## src/rtl/de2_115_sopc_avalon_st_pkg.sv

```systemverilog
// rtl/de2_115_sopc_avalon_st_pkg.sv - shared types and constants for the Avalon-ST data format adapter
// Purpose : beat geometry, packed-beat field offsets, adapter FSM state type and
//           the last-symbol index helper used by blk_e1734f.
// Ports   : none (package).
package de2_115_sopc_avalon_st_pkg;

   localparam int SYMBOLS_PER_BEAT = 4;
   localparam int BITS_PER_SYMBOL  = 8;
   localparam int EMPTY_WIDTH      = 2;
   localparam int ERROR_WIDTH      = 6;
   localparam int DATA_WIDTH       = SYMBOLS_PER_BEAT * BITS_PER_SYMBOL;
   localparam int IN_WIDTH         = ERROR_WIDTH + 2 + EMPTY_WIDTH + DATA_WIDTH;

   // Field offsets inside the packed 42-bit beat
   localparam int DATA_LSB  = 0;
   localparam int EMPTY_LSB = DATA_WIDTH;
   localparam int EOP_BIT   = EMPTY_LSB + EMPTY_WIDTH;
   localparam int SOP_BIT   = EOP_BIT + 1;
   localparam int ERR_LSB   = SOP_BIT + 1;

   typedef enum logic {
      IDLE = 1'b0,
      EMIT = 1'b1
   } dfa_state_t;

   typedef struct packed {
      logic [ERROR_WIDTH-1:0] error;
      logic                   sop;
      logic                   eop;
      logic [EMPTY_WIDTH-1:0] empty;
      logic [DATA_WIDTH-1:0]  data;
   } dfa_beat_t;

   // Index of the final valid symbol; empty only counts on an end-of-packet beat.
   function automatic logic [EMPTY_WIDTH-1:0] last_index(input logic eop,
                                                         input logic [EMPTY_WIDTH-1:0] empty);
      logic [EMPTY_WIDTH-1:0] full_last;
      full_last = EMPTY_WIDTH'(SYMBOLS_PER_BEAT - 1);
      return eop ? (full_last - empty) : full_last;
   endfunction

endpackage

```

## src/rtl/de2_115_sopc_avalon_st_symbol_mux.sv

```systemverilog
// rtl/de2_115_sopc_avalon_st_symbol_mux.sv - big-endian symbol selector for the held beat
// Purpose : purely combinational; picks one symbol out of the held data word.
//           sym_idx=0 selects the most significant symbol.
// Ports   : data    in  held beat data
//           sym_idx in  symbol index
//           symbol  out selected symbol
module de2_115_sopc_avalon_st_symbol_mux
   import de2_115_sopc_avalon_st_pkg::*;
(
   input  logic [DATA_WIDTH-1:0]      data,
   input  logic [EMPTY_WIDTH-1:0]     sym_idx,
   output logic [BITS_PER_SYMBOL-1:0] symbol
);

   always_comb begin
      symbol = '0;
      for (int i = 0; i < SYMBOLS_PER_BEAT; i++) begin
         if (sym_idx == EMPTY_WIDTH'(SYMBOLS_PER_BEAT - 1 - i)) begin
            symbol = data[i*BITS_PER_SYMBOL +: BITS_PER_SYMBOL];
         end
      end
   end

endmodule

```

## src/rtl/blk_e1734f.sv

```systemverilog
// rtl/blk_e1734f.sv - Avalon-ST data format adapter, 4-symbol beats to 1-symbol beats
// Purpose : captures one packed beat from the timing-adapter FIFO and serialises it
//           symbol by symbol to an 8-bit sink, honouring empty on end-of-packet and
//           full backpressure (readyLatency 0 on both sides).
// Config  : define DE2_115_SOPC_DFA_ERROR_EN to carry the error sideband; otherwise
//           out_error is tied to 0 and no accumulator exists.
// Ports   : clk, reset_n (async, active-low)
//           in_valid/in_data/in_ready        packed beat input {error,sop,eop,empty,data}
//           out_valid/out_data/out_ready     symbol output
//           out_startofpacket/out_endofpacket/out_error  per-symbol sideband
module blk_e1734f
   import de2_115_sopc_avalon_st_pkg::*;
(
   input  logic                       clk,
   input  logic                       reset_n,
   input  logic                       in_valid,
   input  logic [IN_WIDTH-1:0]        in_data,
   output logic                       in_ready,
   output logic                       out_valid,
   output logic [BITS_PER_SYMBOL-1:0] out_data,
   output logic                       out_startofpacket,
   output logic                       out_endofpacket,
   output logic [ERROR_WIDTH-1:0]     out_error,
   input  logic                       out_ready
);

   dfa_state_t             state_q, state_d;
   dfa_beat_t              beat_in;
   logic [DATA_WIDTH-1:0]  hold_data_q;
   logic                   hold_sop_q, hold_eop_q;
   logic [EMPTY_WIDTH-1:0] hold_empty_q;
   logic [EMPTY_WIDTH-1:0] sym_idx_q, sym_idx_d;
   logic [EMPTY_WIDTH-1:0] last_idx;
   logic                   ready_en_q;
   logic                   at_last;
   logic                   accept;
   logic                   load;
   logic [BITS_PER_SYMBOL-1:0] mux_symbol;

   assign beat_in  = dfa_beat_t'(in_data);
   assign last_idx = last_index(hold_eop_q, hold_empty_q);
   assign at_last  = (sym_idx_q == last_idx);

   // ready_en_q keeps in_ready low while in reset even though the FSM sits in IDLE.
   assign in_ready = ready_en_q && ((state_q == IDLE) || (out_ready && at_last));
   assign accept   = in_valid && in_ready;
   assign load     = accept;

   always_ff @(posedge clk or negedge reset_n) begin
      if (!reset_n) begin
         state_q <= IDLE;
      end else begin
         state_q <= state_d;
      end
   end

   always_comb begin
      state_d   = state_q;
      sym_idx_d = sym_idx_q;
      case (state_q)
         IDLE: begin
            sym_idx_d = '0;
            if (accept) begin
               state_d = EMIT;
            end
         end
         EMIT: begin
            if (out_ready) begin
               if (at_last) begin
                  sym_idx_d = '0;
                  if (!accept) begin
                     state_d = IDLE;
                  end
               end else begin
                  sym_idx_d = sym_idx_q + 1'b1;
               end
            end
         end
         default: begin
            state_d   = IDLE;
            sym_idx_d = '0;
         end
      endcase
   end

   always_ff @(posedge clk or negedge reset_n) begin
      if (!reset_n) begin
         ready_en_q   <= 1'b0;
         sym_idx_q    <= '0;
         hold_data_q  <= '0;
         hold_sop_q   <= 1'b0;
         hold_eop_q   <= 1'b0;
         hold_empty_q <= '0;
      end else begin
         ready_en_q <= 1'b1;
         sym_idx_q  <= sym_idx_d;
         if (load) begin
            hold_data_q  <= beat_in.data;
            hold_sop_q   <= beat_in.sop;
            hold_eop_q   <= beat_in.eop;
            // empty has no meaning without eop; store 0 so last_idx stays full-width
            hold_empty_q <= beat_in.eop ? beat_in.empty : '0;
         end
      end
   end

   de2_115_sopc_avalon_st_symbol_mux u_symbol_mux (
      .data    (hold_data_q),
      .sym_idx (sym_idx_q),
      .symbol  (mux_symbol)
   );

   assign out_valid         = (state_q == EMIT);
   assign out_data          = out_valid ? mux_symbol : '0;
   assign out_startofpacket = out_valid && hold_sop_q && (sym_idx_q == '0);
   assign out_endofpacket   = out_valid && hold_eop_q && at_last;

`ifdef DE2_115_SOPC_DFA_ERROR_EN
   logic [ERROR_WIDTH-1:0] hold_error_q;
   logic [ERROR_WIDTH-1:0] err_acc_q;

   always_ff @(posedge clk or negedge reset_n) begin
      if (!reset_n) begin
         hold_error_q <= '0;
         err_acc_q    <= '0;
      end else begin
         if (load) begin
            hold_error_q <= beat_in.error;
         end
         // Fold each completed beat into the packet accumulator; clear once eop leaves.
         if (out_valid && out_ready && at_last) begin
            err_acc_q <= hold_eop_q ? '0 : (err_acc_q | hold_error_q);
         end
      end
   end

   assign out_error = !out_valid      ? '0 :
                      out_endofpacket ? (err_acc_q | hold_error_q) :
                                        hold_error_q;
`else
   logic err_field_unused;
   assign err_field_unused = ^beat_in.error;
   assign out_error        = '0;
`endif

endmodule
```

## config.mk

```make
export PLATFORM = asap7
export DESIGN_NAME = blk_e1734f
export DESIGN_NICKNAME = d
export VERILOG_FILES = /design/src/rtl/de2_115_sopc_avalon_st_pkg.sv /design/src/rtl/de2_115_sopc_avalon_st_symbol_mux.sv /design/src/rtl/blk_e1734f.sv
export SDC_FILE = /design/constraint.sdc
export NUM_CORES = 1
export LEC_CHECK = 0
export BUFFER_PORTS_ARGS = -buffer_cell BUFx3_ASAP7_75t_R
export CAP_MARGIN = 0
export CORE_ASPECT_RATIO = 1.4
export CORE_UTILIZATION = 55
export CORNER = TC
export CTS_CLUSTER_DIAMETER = 25
export CTS_CLUSTER_SIZE = 16
export DETAILED_ROUTE_END_ITERATION = 8
export PLACE_DENSITY = 0.94
export SYNTH_ARGS = -nofsm -noshare
export SYNTH_HDL_FRONTEND = slang
export SYNTH_SLANG_ARGS = --single-unit
```

## constraint.sdc

```tcl
# times in ps, capacitances in fF
create_clock -name clk -period 850 [get_ports clk]
set_clock_uncertainty 15 [all_clocks]
set_input_delay 85 -clock clk [delete_from_list [all_inputs] [get_ports clk]]
set_output_delay 85 -clock clk [all_outputs]
set_load 1 [all_outputs]
```

==> results by group, run 1 <==
Timing
  • Final Hold Fails: 0
  • Worst slew margin: 0.522
  • Period utilisation layout: 0.550
  • Tmin final: around 470 ps
  • # setup viols final: 0
  • Setup WS post-layout: roughly 380 ps
  • RSZ-0062 raised after global routing: no
  • Slew @ Worst Pin: 153 ps
  • Slew Limit Fails: 0
  • Sum Neg Setup Slack: 0 ps
  • Fmax: ~2.1 GHz

Synthesis
  • Post-synthesis sequential area ratio: 0.469
  • Mean Syn Cell Area: 0.146 sq um
  • #FFs+latches synth: 40
  • YS warnings: 1
  • Synth unique cells: 25
  • Cell Area, Synth: approximately 32 sq um
  • Synth top area cells: DFFASRHQNx1 (47%), OA21x2 (14%), NAND2x1 (14%)
  • Top cells by count, synth: NAND2x1 (50), OA21x2 (44), DFFASRHQNx1 (40)
  • Most numerous cell in the Yosys netlist: NAND2x1
  • Synth Flop Type: DFFASRHQNx1
  • Post-synth top area share: 0.469
  • Post-synth ARST share: 1.00
  • Synth Instances: between 200 and 250
  • Largest area contributor in the netlist: DFFASRHQNx1

Critical path
  • Worst setup SP type: flop
  • CP arrival: 488 ps
  • Setup crit end kind: flop
  • CP max-delay cell: DFFASRHQNx1
  • Critical Path, Cell by Cell: INVx1 > OR4x1 > AO31x2 > BUFx3 > NAND2x1 > OA21x2
  • CP Data Required Time: between 800 and 900 ps
  • FF-to-FF End: hold_data_q[0]
  • Worst-path fanout max: 38
  • Setup crit start: sym_idx_q[0]
  • FF-to-FF Start: sym_idx_q[0]
  • Buf/Inv on CP: 2
  • R2r setup slk: 383 ps
  • Delay-heaviest family, CP: buffers and inverters
  • Reg2Reg Depth: 6
  • Crit Path Class: flop to flop
  • Worst path max stage delay: around 110 ps

Final layout
  • Share of cells above drive strength 1: 0.412
  • Post-Layout Inst Area: approximately 39 sq um
  • # nets final: 351
  • Diodes inserted: 0
  • Area growth syn-to-layout: 20.8%

Placed design
  • GPL Wtd Cong: slightly above 0.5
  • Port-buffer cells: between 50 and 60
  • Pre-CTS worst setup slack: between 300 and 400 ps
  • Placed wire-length estimate: about 420 um
  • Post-DP Area: 38.4 sq um

CTS
  • Total CTS buffers: 5
  • CTS root buffer: BUFx2
  • CTS tree: done
  • Sinks on Clock Net: 40
  • Longest Clk Path Bufs: 2
  • Max H-tree Level: 2
  • Clk pin slew, worst setup/hold paths: approximately 35 ps
  • Cts repair resizes: 0
  • Setup bufs post-CTS: 0
  • Hold Buf Count CTS: 0
  • Worst skew pair latency: 52 ps

GRT
  • Global-route usage over all layers: 0.0795
  • Largest net degree at the start of global routing: 41
  • Vias in the first global route: between 2k and 2.5k
  • Grt ovf: 0
  • First-pass GRT wire length: between 900 and 1000 um

Routing
  • First-pass DRT Iterations: 2
  • Number of vias per cell: 5.73
  • Final ANT Viol Nets: 0
  • Drt drc: 0
  • Wire length per cell after detailed routing: 1.51 um
  • Final wirelength: between 500 and 600 um
  • Vias: between 2k and 2.5k
  • Initial DRC Count: 22

Power and ir drop
  • Sw frac: 0.336
  • Combinational Power Share: 0.503
  • Seq pwr share: 0.399
  • Power, Total: around 0.00029 W
  • Pint: a little under 0.0002 W
  • Pwr Density: between 7000 and 8000 nW/um^2
  • Psw: 0.0000990 W
  • Pleak: ~26 nW
  • Maximum vdd ir drop: 1400 uV
  • Clk pwr share: 0.098

Worst hold path
  • Hold Path Class: primary input to asynchronous set/reset pin

Run
  • MaxCap Viol Count: 0

Die
  • DIE AREA: roughly 94 sq um
  • CORE AREA: approximately 57 sq um
  • Initial Util: 0.565
  • Die width: 8.48 um
  • Die Ht: between 10 and 15 um
  • I/O pin count: 64
  • Row count: 33

Status
  • Status: complete, no violations
-- power by group through the flow --
stage	Clock [W]	Sequential [W]	Combinational (W)
2_1_floorplan	0	0.000115	0.000126
3_3_place_gp	0	0.000119	0.000147
3_5_place_dp	0	0.000120	0.000149
4_1_cts	0.0000292	0.000118	0.000149
5_1_grt	0.0000308	0.000120	0.000156
6_report	0.0000288	0.000118	0.000148
-- cell type report --
| cell class | instances | area [sq um] |
|---|---|---|
| Timing Repair Buffer | 53 | 4.64 |
| Inverter | 24 | 1.05 |
| Tie cell | 47 | 2.06 |
| Clock buffer | 8 | 0.685 |
| Tap cell | 66 | 1.92 |
| Multi-Input combinational cell | 134 | 13.5 |
| Fill cell | 333 | 18.2 |
| Sequential cell | 40 | 15.2 |
-- logic make-up after synthesis --
family	Yosys count	synth area share
other	2	0.00271
AND/OR/NAND/NOR	61	0.168
AO/OA/AOI/OAI	71	0.241
buffers and inverters	45	0.109
flip-flops	40	0.469
XOR/XNOR	2	0.0104
-- state kept, by name, summed over array words and instances (netlist names) --
| register | cells |
|---|---|
| out_valid | 1 |
| ready_en_q | 1 |
| hold_eop_q | 1 |
| hold_data_q | 32 |
| hold_sop_q | 1 |
| hold_empty_q | 2 |
| sym_idx_q | 2 |
-- worst register-to-register path, delay by kind of cell (launching register included) --
family          cells  stage delay, ps
compound gates      2              95
buf+inv             2             144
flops               1             107
simple gates        2              89
-- worst max-delay path by stage --
| stage | to | slack [ps] | cells after the start |
|---|---|---|---|
| 6_report | hold_data_q[0] | 383 | 6 |
| 5_1_grt | hold_data_q[4] | 364 | 6 |
| 4_1_cts | hold_data_q[24] | 385 | 6 |
| 3_5_place_dp | hold_data_q[24] | 393 | 6 |
| 3_3_place_gp | hold_data_q[8] | 395 | 6 |
| 2_1_floorplan | in_ready | 554 | 5 |
-- cells in the final DEF, fill, tap and decap left out, drive strengths merged, types with 2 or more instances in the layout --
cell type / count
BUF: 61
NAND2: 50
OA21: 44
TIEHI: 41
DFFASRHQN: 40
INV: 24
OA211: 17
TIELO: 6
AOI21: 5
OR2: 2
OR4: 2
AND3: 2
AND4: 2
AO21: 2
XNOR2: 2
-- stage by stage --
| stage | util | cells | hold slack, ps |
|---|---|---|---|
| 6_report | 0.682 | 372 | 25.9 |
| 5_1_grt | 0.682 | 372 | 27.1 |
| 4_1_cts | 0.682 | 372 | 28.7 |
| 3_5_place_dp | 0.670 | 364 | 55.7 |
| 3_3_place_gp | 0.670 | 364 | 55.3 |
| 2_1_floorplan | - | 266 | 48.8 |
-- layer usage --
metal	up-vias	wire, um	GRT usage
M7	-	0	0
M6	0	0	0
M5	0	48	0.0502
M4	33	66	0.0293
M3	129	276	0.157
M2	1128	172	0.157
M1	840	-	-
Power figures use the tool's default switching activity.
==> run 2: changes to the inputs <==
CORE_UTILIZATION = 49   (was 55)
PLACE_DENSITY = 0.89   (was 0.94)
clock period = 380 ps   (was 850 ps; I/O delays follow)
==> results by group, run 2 (synthesis gave the netlist of run 1 again) <==
Status
  • Status: complete, no violations

Critical path
  • CP Data Required Time: 327 ps (-543 ps)
  • Worst-path fanout max: 33 (-13%)
  • Delay-heaviest family, CP: flip-flops
  • Worst setup SP type: flop
  • R2r setup slk: 33 ps (-349 ps)
  • Setup crit end kind: primary output
  • Buf/Inv on CP: 2 (unchanged)
  • Critical Path, Cell by Cell: BUFx3 > NAND2x1 > OA211x2 > OA21x2 > BUFx3
  • CP arrival: 308 ps (-180 ps)
  • CP max-delay cell: DFFASRHQNx1
  • Worst path max stage delay: 82 ps (-25 ps)
  • Crit Path Class: flop to primary output
  • CP dominant cell by count: BUFx3

Routing
  • First-pass DRT Iterations: 2 (unchanged)
  • Final ANT Viol Nets: 0 (unchanged)
  • Drt drc: 0 (unchanged)
  • Initial DRC Count: 52 (+140%)
  • Number of vias per cell: 5.59 (-2.4%)
  • Final wirelength: 657 um (+17%)
  • Vias: 2498 (+17%)
  • Wire length per cell after detailed routing: 1.47 um (-2.9%)

Die
  • I/O pin count: 64 (unchanged)
  • Die Ht: 11.6 um (+4.9%)
  • Initial Util: 0.503 (-0.0618)
  • DIE AREA: 103 sq um (+9.6%)
  • Row count: 35 (+6.1%)
  • Die width: 8.86 um (+4.5%)
  • CORE AREA: 64.3 sq um (+12%)

Timing
  • Setup WS post-layout: 18.9 ps (-364 ps)
  • Fmax: roughly 2.8 GHz
  • Period utilisation layout: 0.950
  • Worst slew margin: 0.450 (-0.0721)
  • Tmin final: 361 ps
  • Slew @ Worst Pin: 176 ps (+23.1 ps)
  • Final Hold Fails: 0 (unchanged)
  • RSZ-0062 raised after global routing: no
  • Slew Limit Fails: 0 (unchanged)
  • # setup viols final: 0 (unchanged)
  • Sum Neg Setup Slack: 0 ps (unchanged)

Final layout
  • Filler cells: 345 (+3.6%)
  • Commonest non-fill, non-tap cell in the layout: BUFx2
  • Area growth syn-to-layout: 38.0%
  • Biggest regs: hold_data_q: 32 flops, hold_empty_q: 2 flops, sym_idx_q: 2 flops
  • # nets final: 423 (+21%)
  • Most frequent cells in the layout: BUFx2 (75), BUFx3 (54), NAND2x1 (50), OA21x2 (44), TIEHIx1 (41)
  • Diodes inserted: 0 (unchanged)
  • Share of cells above drive strength 1: 0.525 (+0.113)
  • Max reg flops: 32 (unchanged)
  • Register with the most flip-flops: hold_data_q
  • Post-Layout Inst Area: 44.6 sq um (+14%)

CTS
  • CTS root buffer: BUFx2
  • Worst skew pair latency: 54 ps (about the same)
  • Longest Clk Path Bufs: 2 (unchanged)
  • Total CTS buffers: 5 (unchanged)
  • Clk pin slew, worst setup/hold paths: 36 ps (about the same)
  • CTS tree: done
  • Sinks on Clock Net: 40 (unchanged)
  • Max H-tree Level: 2 (unchanged)

GRT
  • M3 usage: 0.164 (+0.00770)
  • M4 Track Usage GR: 0.0262 (-0.00307)
  • Vias in the first global route: 2323 (+6.2%)
  • First-pass GRT wire length: 1020 um (+9.3%)
  • Largest net degree at the start of global routing: 73 (+78%)
  • M2 Track Usage GR: 0.146 (-0.0109)
  • Grt ovf: 0 (unchanged)
  • Global-route usage over all layers: 0.0768 (-0.00270)
  • Gr busiest metal: M3

Power and ir drop
  • Pwr Density: 15400 nW/um^2 (+100%)
  • Pleak: 31.6 nW (+22%)
  • Maximum vdd ir drop: 3340 uV (+140%)

Placed design
  • Port-buffer cells: 51 (unchanged)
  • GPL Wtd Cong: 0.514 (+0.82%)
  • Post-DP Area: 38.8 sq um (+1.1%)
  • Placed wire-length estimate: 429 um (+2.4%)
  • Pre-CTS worst setup slack: 48.2 ps (-345 ps)

Worst hold path
  • Hold Path Class: primary input to flop

Run
  • MaxCap Viol Count: 0 (unchanged)
==> run 2: cell count changes in the layout (fill, tap and decap cells not counted), sizes merged <==
cell  delta
BUF     +71
==> run 2: path summary, 6_finish.rpt <==
| kind | start | end | depth (start not counted) |
|---|---|---|---|
| worst min-delay path | in_data[14] | hold_data_q[14] | 3 |
| worst max-delay path | sym_idx_q[1] | out_data[3] | 5 |
| worst max register to register | sym_idx_q[0] | hold_data_q[24] | 6 |
| worst min register to register | hold_data_q[6] | hold_data_q[6] | 2 |
| min in group asynchronous | reset_n | sym_idx_q[1] | 3 |
| max in group asynchronous | reset_n | hold_sop_q | 3 |
==> run 2: cell type report <==
type | count | area (sq um) | area share
Tap cell | 70 | 2.04 | 0.0458
Clock buffer | 7 | 0.714 | 0.0160
Timing Repair Buffer | 125 | 10.0 | 0.225
Multi-Input combinational cell | 134 | 13.5 | 0.304
Inverter | 24 | 1.06 | 0.0239
Tie cell | 47 | 2.06 | 0.0461
Sequential cell | 40 | 15.2 | 0.340
==> run 2: where the power goes <==
part           internal [W]  total [W]  switching (W)
clock network     0.0000310  0.0000694      0.0000384
logic              0.000214   0.000352       0.000137
registers          0.000209   0.000264      0.0000551
total              0.000454   0.000685       0.000231
==> run 2: repair_timing <==
| item | 4_1_cts | 5_1_grt |
|---|---|---|
| hold endpoints to repair | 78 | 27 |
| endpoints found under the setup margin | 0 | 1 |
| setup buffers | 0 | 0 |
| resized for setup | 0 | 1 |
| hold buffers | 43 | 27 |
==> run 2: layer usage <==
metal | vias up | routed length, um
M1 | 983 | -
M4 | 38 | 57
M5 | 0 | 36
M6 | 0 | 0
M2 | 1339 | 204
M3 | 138 | 358
M7 | - | 0
==> run 2: per-stage QoR <==
step                hold slack (ps)   util  std cells  total power (W)
floorplan                      1.84      -        266         0.000540
global placement               44.5  0.603        370         0.000600
detailed placement             44.6  0.603        370         0.000604
CTS                          0.0763  0.663        420         0.000679
global route                 -0.350  0.694        447         0.000709
finish                         1.96  0.694        447         0.000685
==> run 2: tightest hold or removal path: stages <==
cell and delay [ps]:
BUFx2 15, BUFx3 16, OA21x2 23
==> run 3: changes to the inputs <==
ABC_AREA = 1   (was default)
CORE_UTILIZATION = 52   (was 49)
PLACE_DENSITY = 0.9   (was 0.89)
SYNTH_HIERARCHICAL = 1   (was default)
SYNTH_MINIMUM_KEEP_SIZE = 0   (was default)
==> results by group, run 3 <==
Die
  • Row count: 42 (+20%)
  • I/O pin count: 64 (unchanged)
  • CORE AREA: 93.7 sq um (+46%)
  • DIE AREA: 141 sq um (+37%)
  • Initial Util: 0.539 (+0.0359)
  • Die width: 10.3 um (+16%)
  • Die Ht: 13.7 um (+18%)

Placed design
  • # placed instances: 494 (+34%)
  • Port-buffer cells: 51 (unchanged)
  • Pre-CTS worst setup slack: 54.7 ps (+6.52 ps)
  • GPL Wtd Cong: 0.546 (+6.2%)
  • Post-DP Area: 57.0 sq um (+47%)
  • Placed wire-length estimate: 632 um (+47%)

CTS
  • CTS tree: done
  • Clk pin slew, worst setup/hold paths: 25 ps (-11 ps)
  • Cts repair resizes: 0 (unchanged)
  • Longest Clk Path Bufs: 2 (unchanged)
  • Max H-tree Level: 2 (unchanged)
  • Worst skew pair latency: 57 ps (+3 ps)
  • Total CTS buffers: 5 (unchanged)
  • Sinks on Clock Net: 40 (unchanged)
  • CTS root buffer: BUFx4

Final layout
  • Share of cells above drive strength 1: 0.420 (-0.106)
  • Commonest non-fill, non-tap cell in the layout: INVx1
  • # nets final: 505 (+19%)
  • Post-layout util: 0.651 (-0.0428)
  • Diodes inserted: 0 (unchanged)
  • Final std cells w/o fill: 544 (+22%)
  • Max reg flops: 32 (unchanged)
  • Area growth syn-to-layout: 20.9%
  • Most frequent cells in the layout: INVx1 (63), BUFx3 (59), TIEHIx1 (41), BUFx2 (40), DFFASRHQNx1 (40)
  • Post-Layout Inst Area: 61.0 sq um (+37%)
  • Register with the most flip-flops: hold_data_q
  • Biggest regs: hold_data_q: 32 flops, hold_empty_q: 2 flops, sym_idx_q: 2 flops

Power and ir drop
  • Maximum vdd ir drop: 5030 uV (+51%)
  • Pwr Density: 13900 nW/um^2 (-9.8%)
  • Pleak: 40.6 nW (+28%)

Synthesis
  • Post-synth top area share: 0.300 (-0.169)
  • Post-synthesis sequential area ratio: 0.300 (-0.169)
  • XOR/XNOR Fraction of Synth Area: 0.0165 (+0.00609)
  • Post-synthesis adder-cell area fraction: 0 (unchanged)
  • Post-synthesis compound-gate area fraction: 0.0919 (-0.149)
  • Post-synth ARST share: 1.00 (unchanged)
  • YS warnings: 33 (+32)
  • Largest area contributor in the netlist: DFFASRHQNx1
  • Cell Area, Synth: 50.5 sq um (+56%)
  • Synth Flop Type: DFFASRHQNx1
  • Synth top area cells: DFFASRHQNx1 (30%), NAND3x2 (17%), NAND2x2 (9.2%)
  • Most numerous cell in the Yosys netlist: INVx1
  • #FFs+latches synth: 40 (unchanged)
  • Simple-Gate Fraction of Synth Area: 0.458 (+0.290)
  • Synth Instances: 329 (+49%)
  • Top cells by count, synth: INVx1 (64), DFFASRHQNx1 (40), OAI21x1 (38)
  • Mean Syn Cell Area: 0.153 sq um (+4.9%)
  • Synth unique cells: 29 (+16%)
  • Largest family of logic cells by synthesized area: simple AND/OR/NAND/NOR gates

Timing
  • Tmin final: 371 ps (+9.65 ps)
  • # setup viols final: 0 (unchanged)
  • Slew @ Worst Pin: 170 ps (-5.98 ps)
  • Final Hold Fails: 0 (unchanged)
  • Worst slew margin: 0.468 (+0.0187)
  • Setup WS post-layout: 9.27 ps (-9.65 ps)
  • Fmax: 2.70 GHz (-2.6%)
  • Period utilisation layout: 0.976 (+0.0254)
  • Slew Limit Fails: 0 (unchanged)

Routing
  • Final wirelength: 812 um (+24%)
  • First-pass DRT Iterations: 4 (+2)
  • Final ANT Viol Nets: 0 (unchanged)
  • Wire length per cell after detailed routing: 1.49 um (+1.6%)
  • Vias: 2940 (+18%)
  • Initial DRC Count: 26 (-50%)
  • Number of vias per cell: 5.40 (-3.3%)
  • Drt drc: 0 (unchanged)

GRT
  • M2 Track Usage GR: 0.140 (-0.00677)
  • M4 Track Usage GR: 0.0206 (-0.00560)
  • Gr busiest metal: M3
  • Largest net degree at the start of global routing: 37 (-49%)
  • Vias in the first global route: 3162 (+36%)
  • First-pass GRT wire length: 1370 um (+35%)
  • Grt ovf: 0 (unchanged)
  • M3 usage: 0.180 (+0.0161)
  • Global-route usage over all layers: 0.0760 (-0.000803)

Critical path
  • Setup crit end kind: primary output
  • Crit Path Class: flop to primary output
  • Delay-heaviest family, CP: simple AND/OR/NAND/NOR gates
  • CP arrival: 318 ps (+10 ps)
  • Worst setup SP type: flop
  • Worst-path fanout max: 26 (-21%)
  • CP Data Required Time: 327 ps (about the same)
  • Buf/Inv on CP: 3 (+1)
  • Critical Path, Cell by Cell: INVx5 > BUFx6f > NAND2x2 > NOR2x1 > NOR2x1 > NAND2x2 > AND2x2 > BUFx3
  • Worst path max stage delay: 84 ps (about the same)
  • CP max-delay cell: DFFASRHQNx1

Worst hold path
  • Hold Path Class: primary input to flop

Run
  • MaxCap Viol Count: 0 (unchanged)

Status
  • Status: complete, no violations
==> run 3: changes by cell type after synthesis, moves of 28 or more <==
cell / change
OA21x2: -44
INVx1: +40
OAI21x1: +38
NAND2x1: -37
NAND2x2: +32
NAND3x2: +30
NOR2x1: +28
==> run 3: final cells by class <==
class	instances	area [sq um]
timing repair buffer	103	8.73
tie	47	2.06
fill	471	32.7
inverter	67	3.18
clock inverter	1	0.0729
sequential	40	15.2
multi-input combinational	195	28.6
tap	84	2.45
clock buffer	7	0.787
==> run 3: power by group <==
group / switching, W / internal, W
logic: 0.000322 / 0.000220
clock network: 0.0000424 / 0.0000385
registers: 0.0000249 / 0.000197
==> run 3: cells by family after synthesis <==
logic type	Yosys count
AND/OR/NAND/NOR	150
other	2
AO/OA/AOI/OAI	40
flip-flops	40
buffers and inverters	92
XOR/XNOR	5
==> run 3: through the flow <==
| step | TNS (ps) | power [W] | hold WS (ps) |
|---|---|---|---|
| 5_1_grt | -1.76 | 0.000880 | 3.35 |
| 3_3_place_gp | 0 | 0.000748 | 44.8 |
| 4_1_cts | 0 | 0.000842 | 4.47 |
| 6_report | 0 | 0.000845 | 4.53 |
| 2_1_floorplan | 0 | 0.000699 | 1.84 |
| 3_5_place_dp | 0 | 0.000758 | 45.9 |
==> run 3: worst paths after layout <==
check / end / startpoint / cells past startpoint / slack, ps
min in group asynchronous: ready_en_q / reset_n / 4 / 12
max in group asynchronous: hold_data_q[22] / reset_n / 5 / 252
worst max register to register: hold_data_q[29] / sym_idx_q[0] / 7 / 50
worst max-delay path: out_data[5] / sym_idx_q[0] / 8 / 9
worst min-delay path: hold_data_q[6] / in_data[6] / 4 / 5
worst min register to register: hold_data_q[3] / hold_data_q[3] / 3 / 51
==> run 3: tightest hold or removal path, stage by stage <==
cell and delay, ps:
BUFx2 15, BUFx3 17, NAND3x1 15, NAND2x1 9
==> run 3: per-layer routing <==
metal  up-vias  wire [um]
M7           -          0
M6           0          0
M5           0         31
M4          34         58
M3         126        466
M2        1600        255
M1        1180          -
==> run 3: what timing repair did <==
item                                    4_1_cts  5_1_grt
hold endpoints to repair                     75        0
hold buffers                                 39        0
endpoints found under the setup margin        0        8
setup buffers                                 0        3
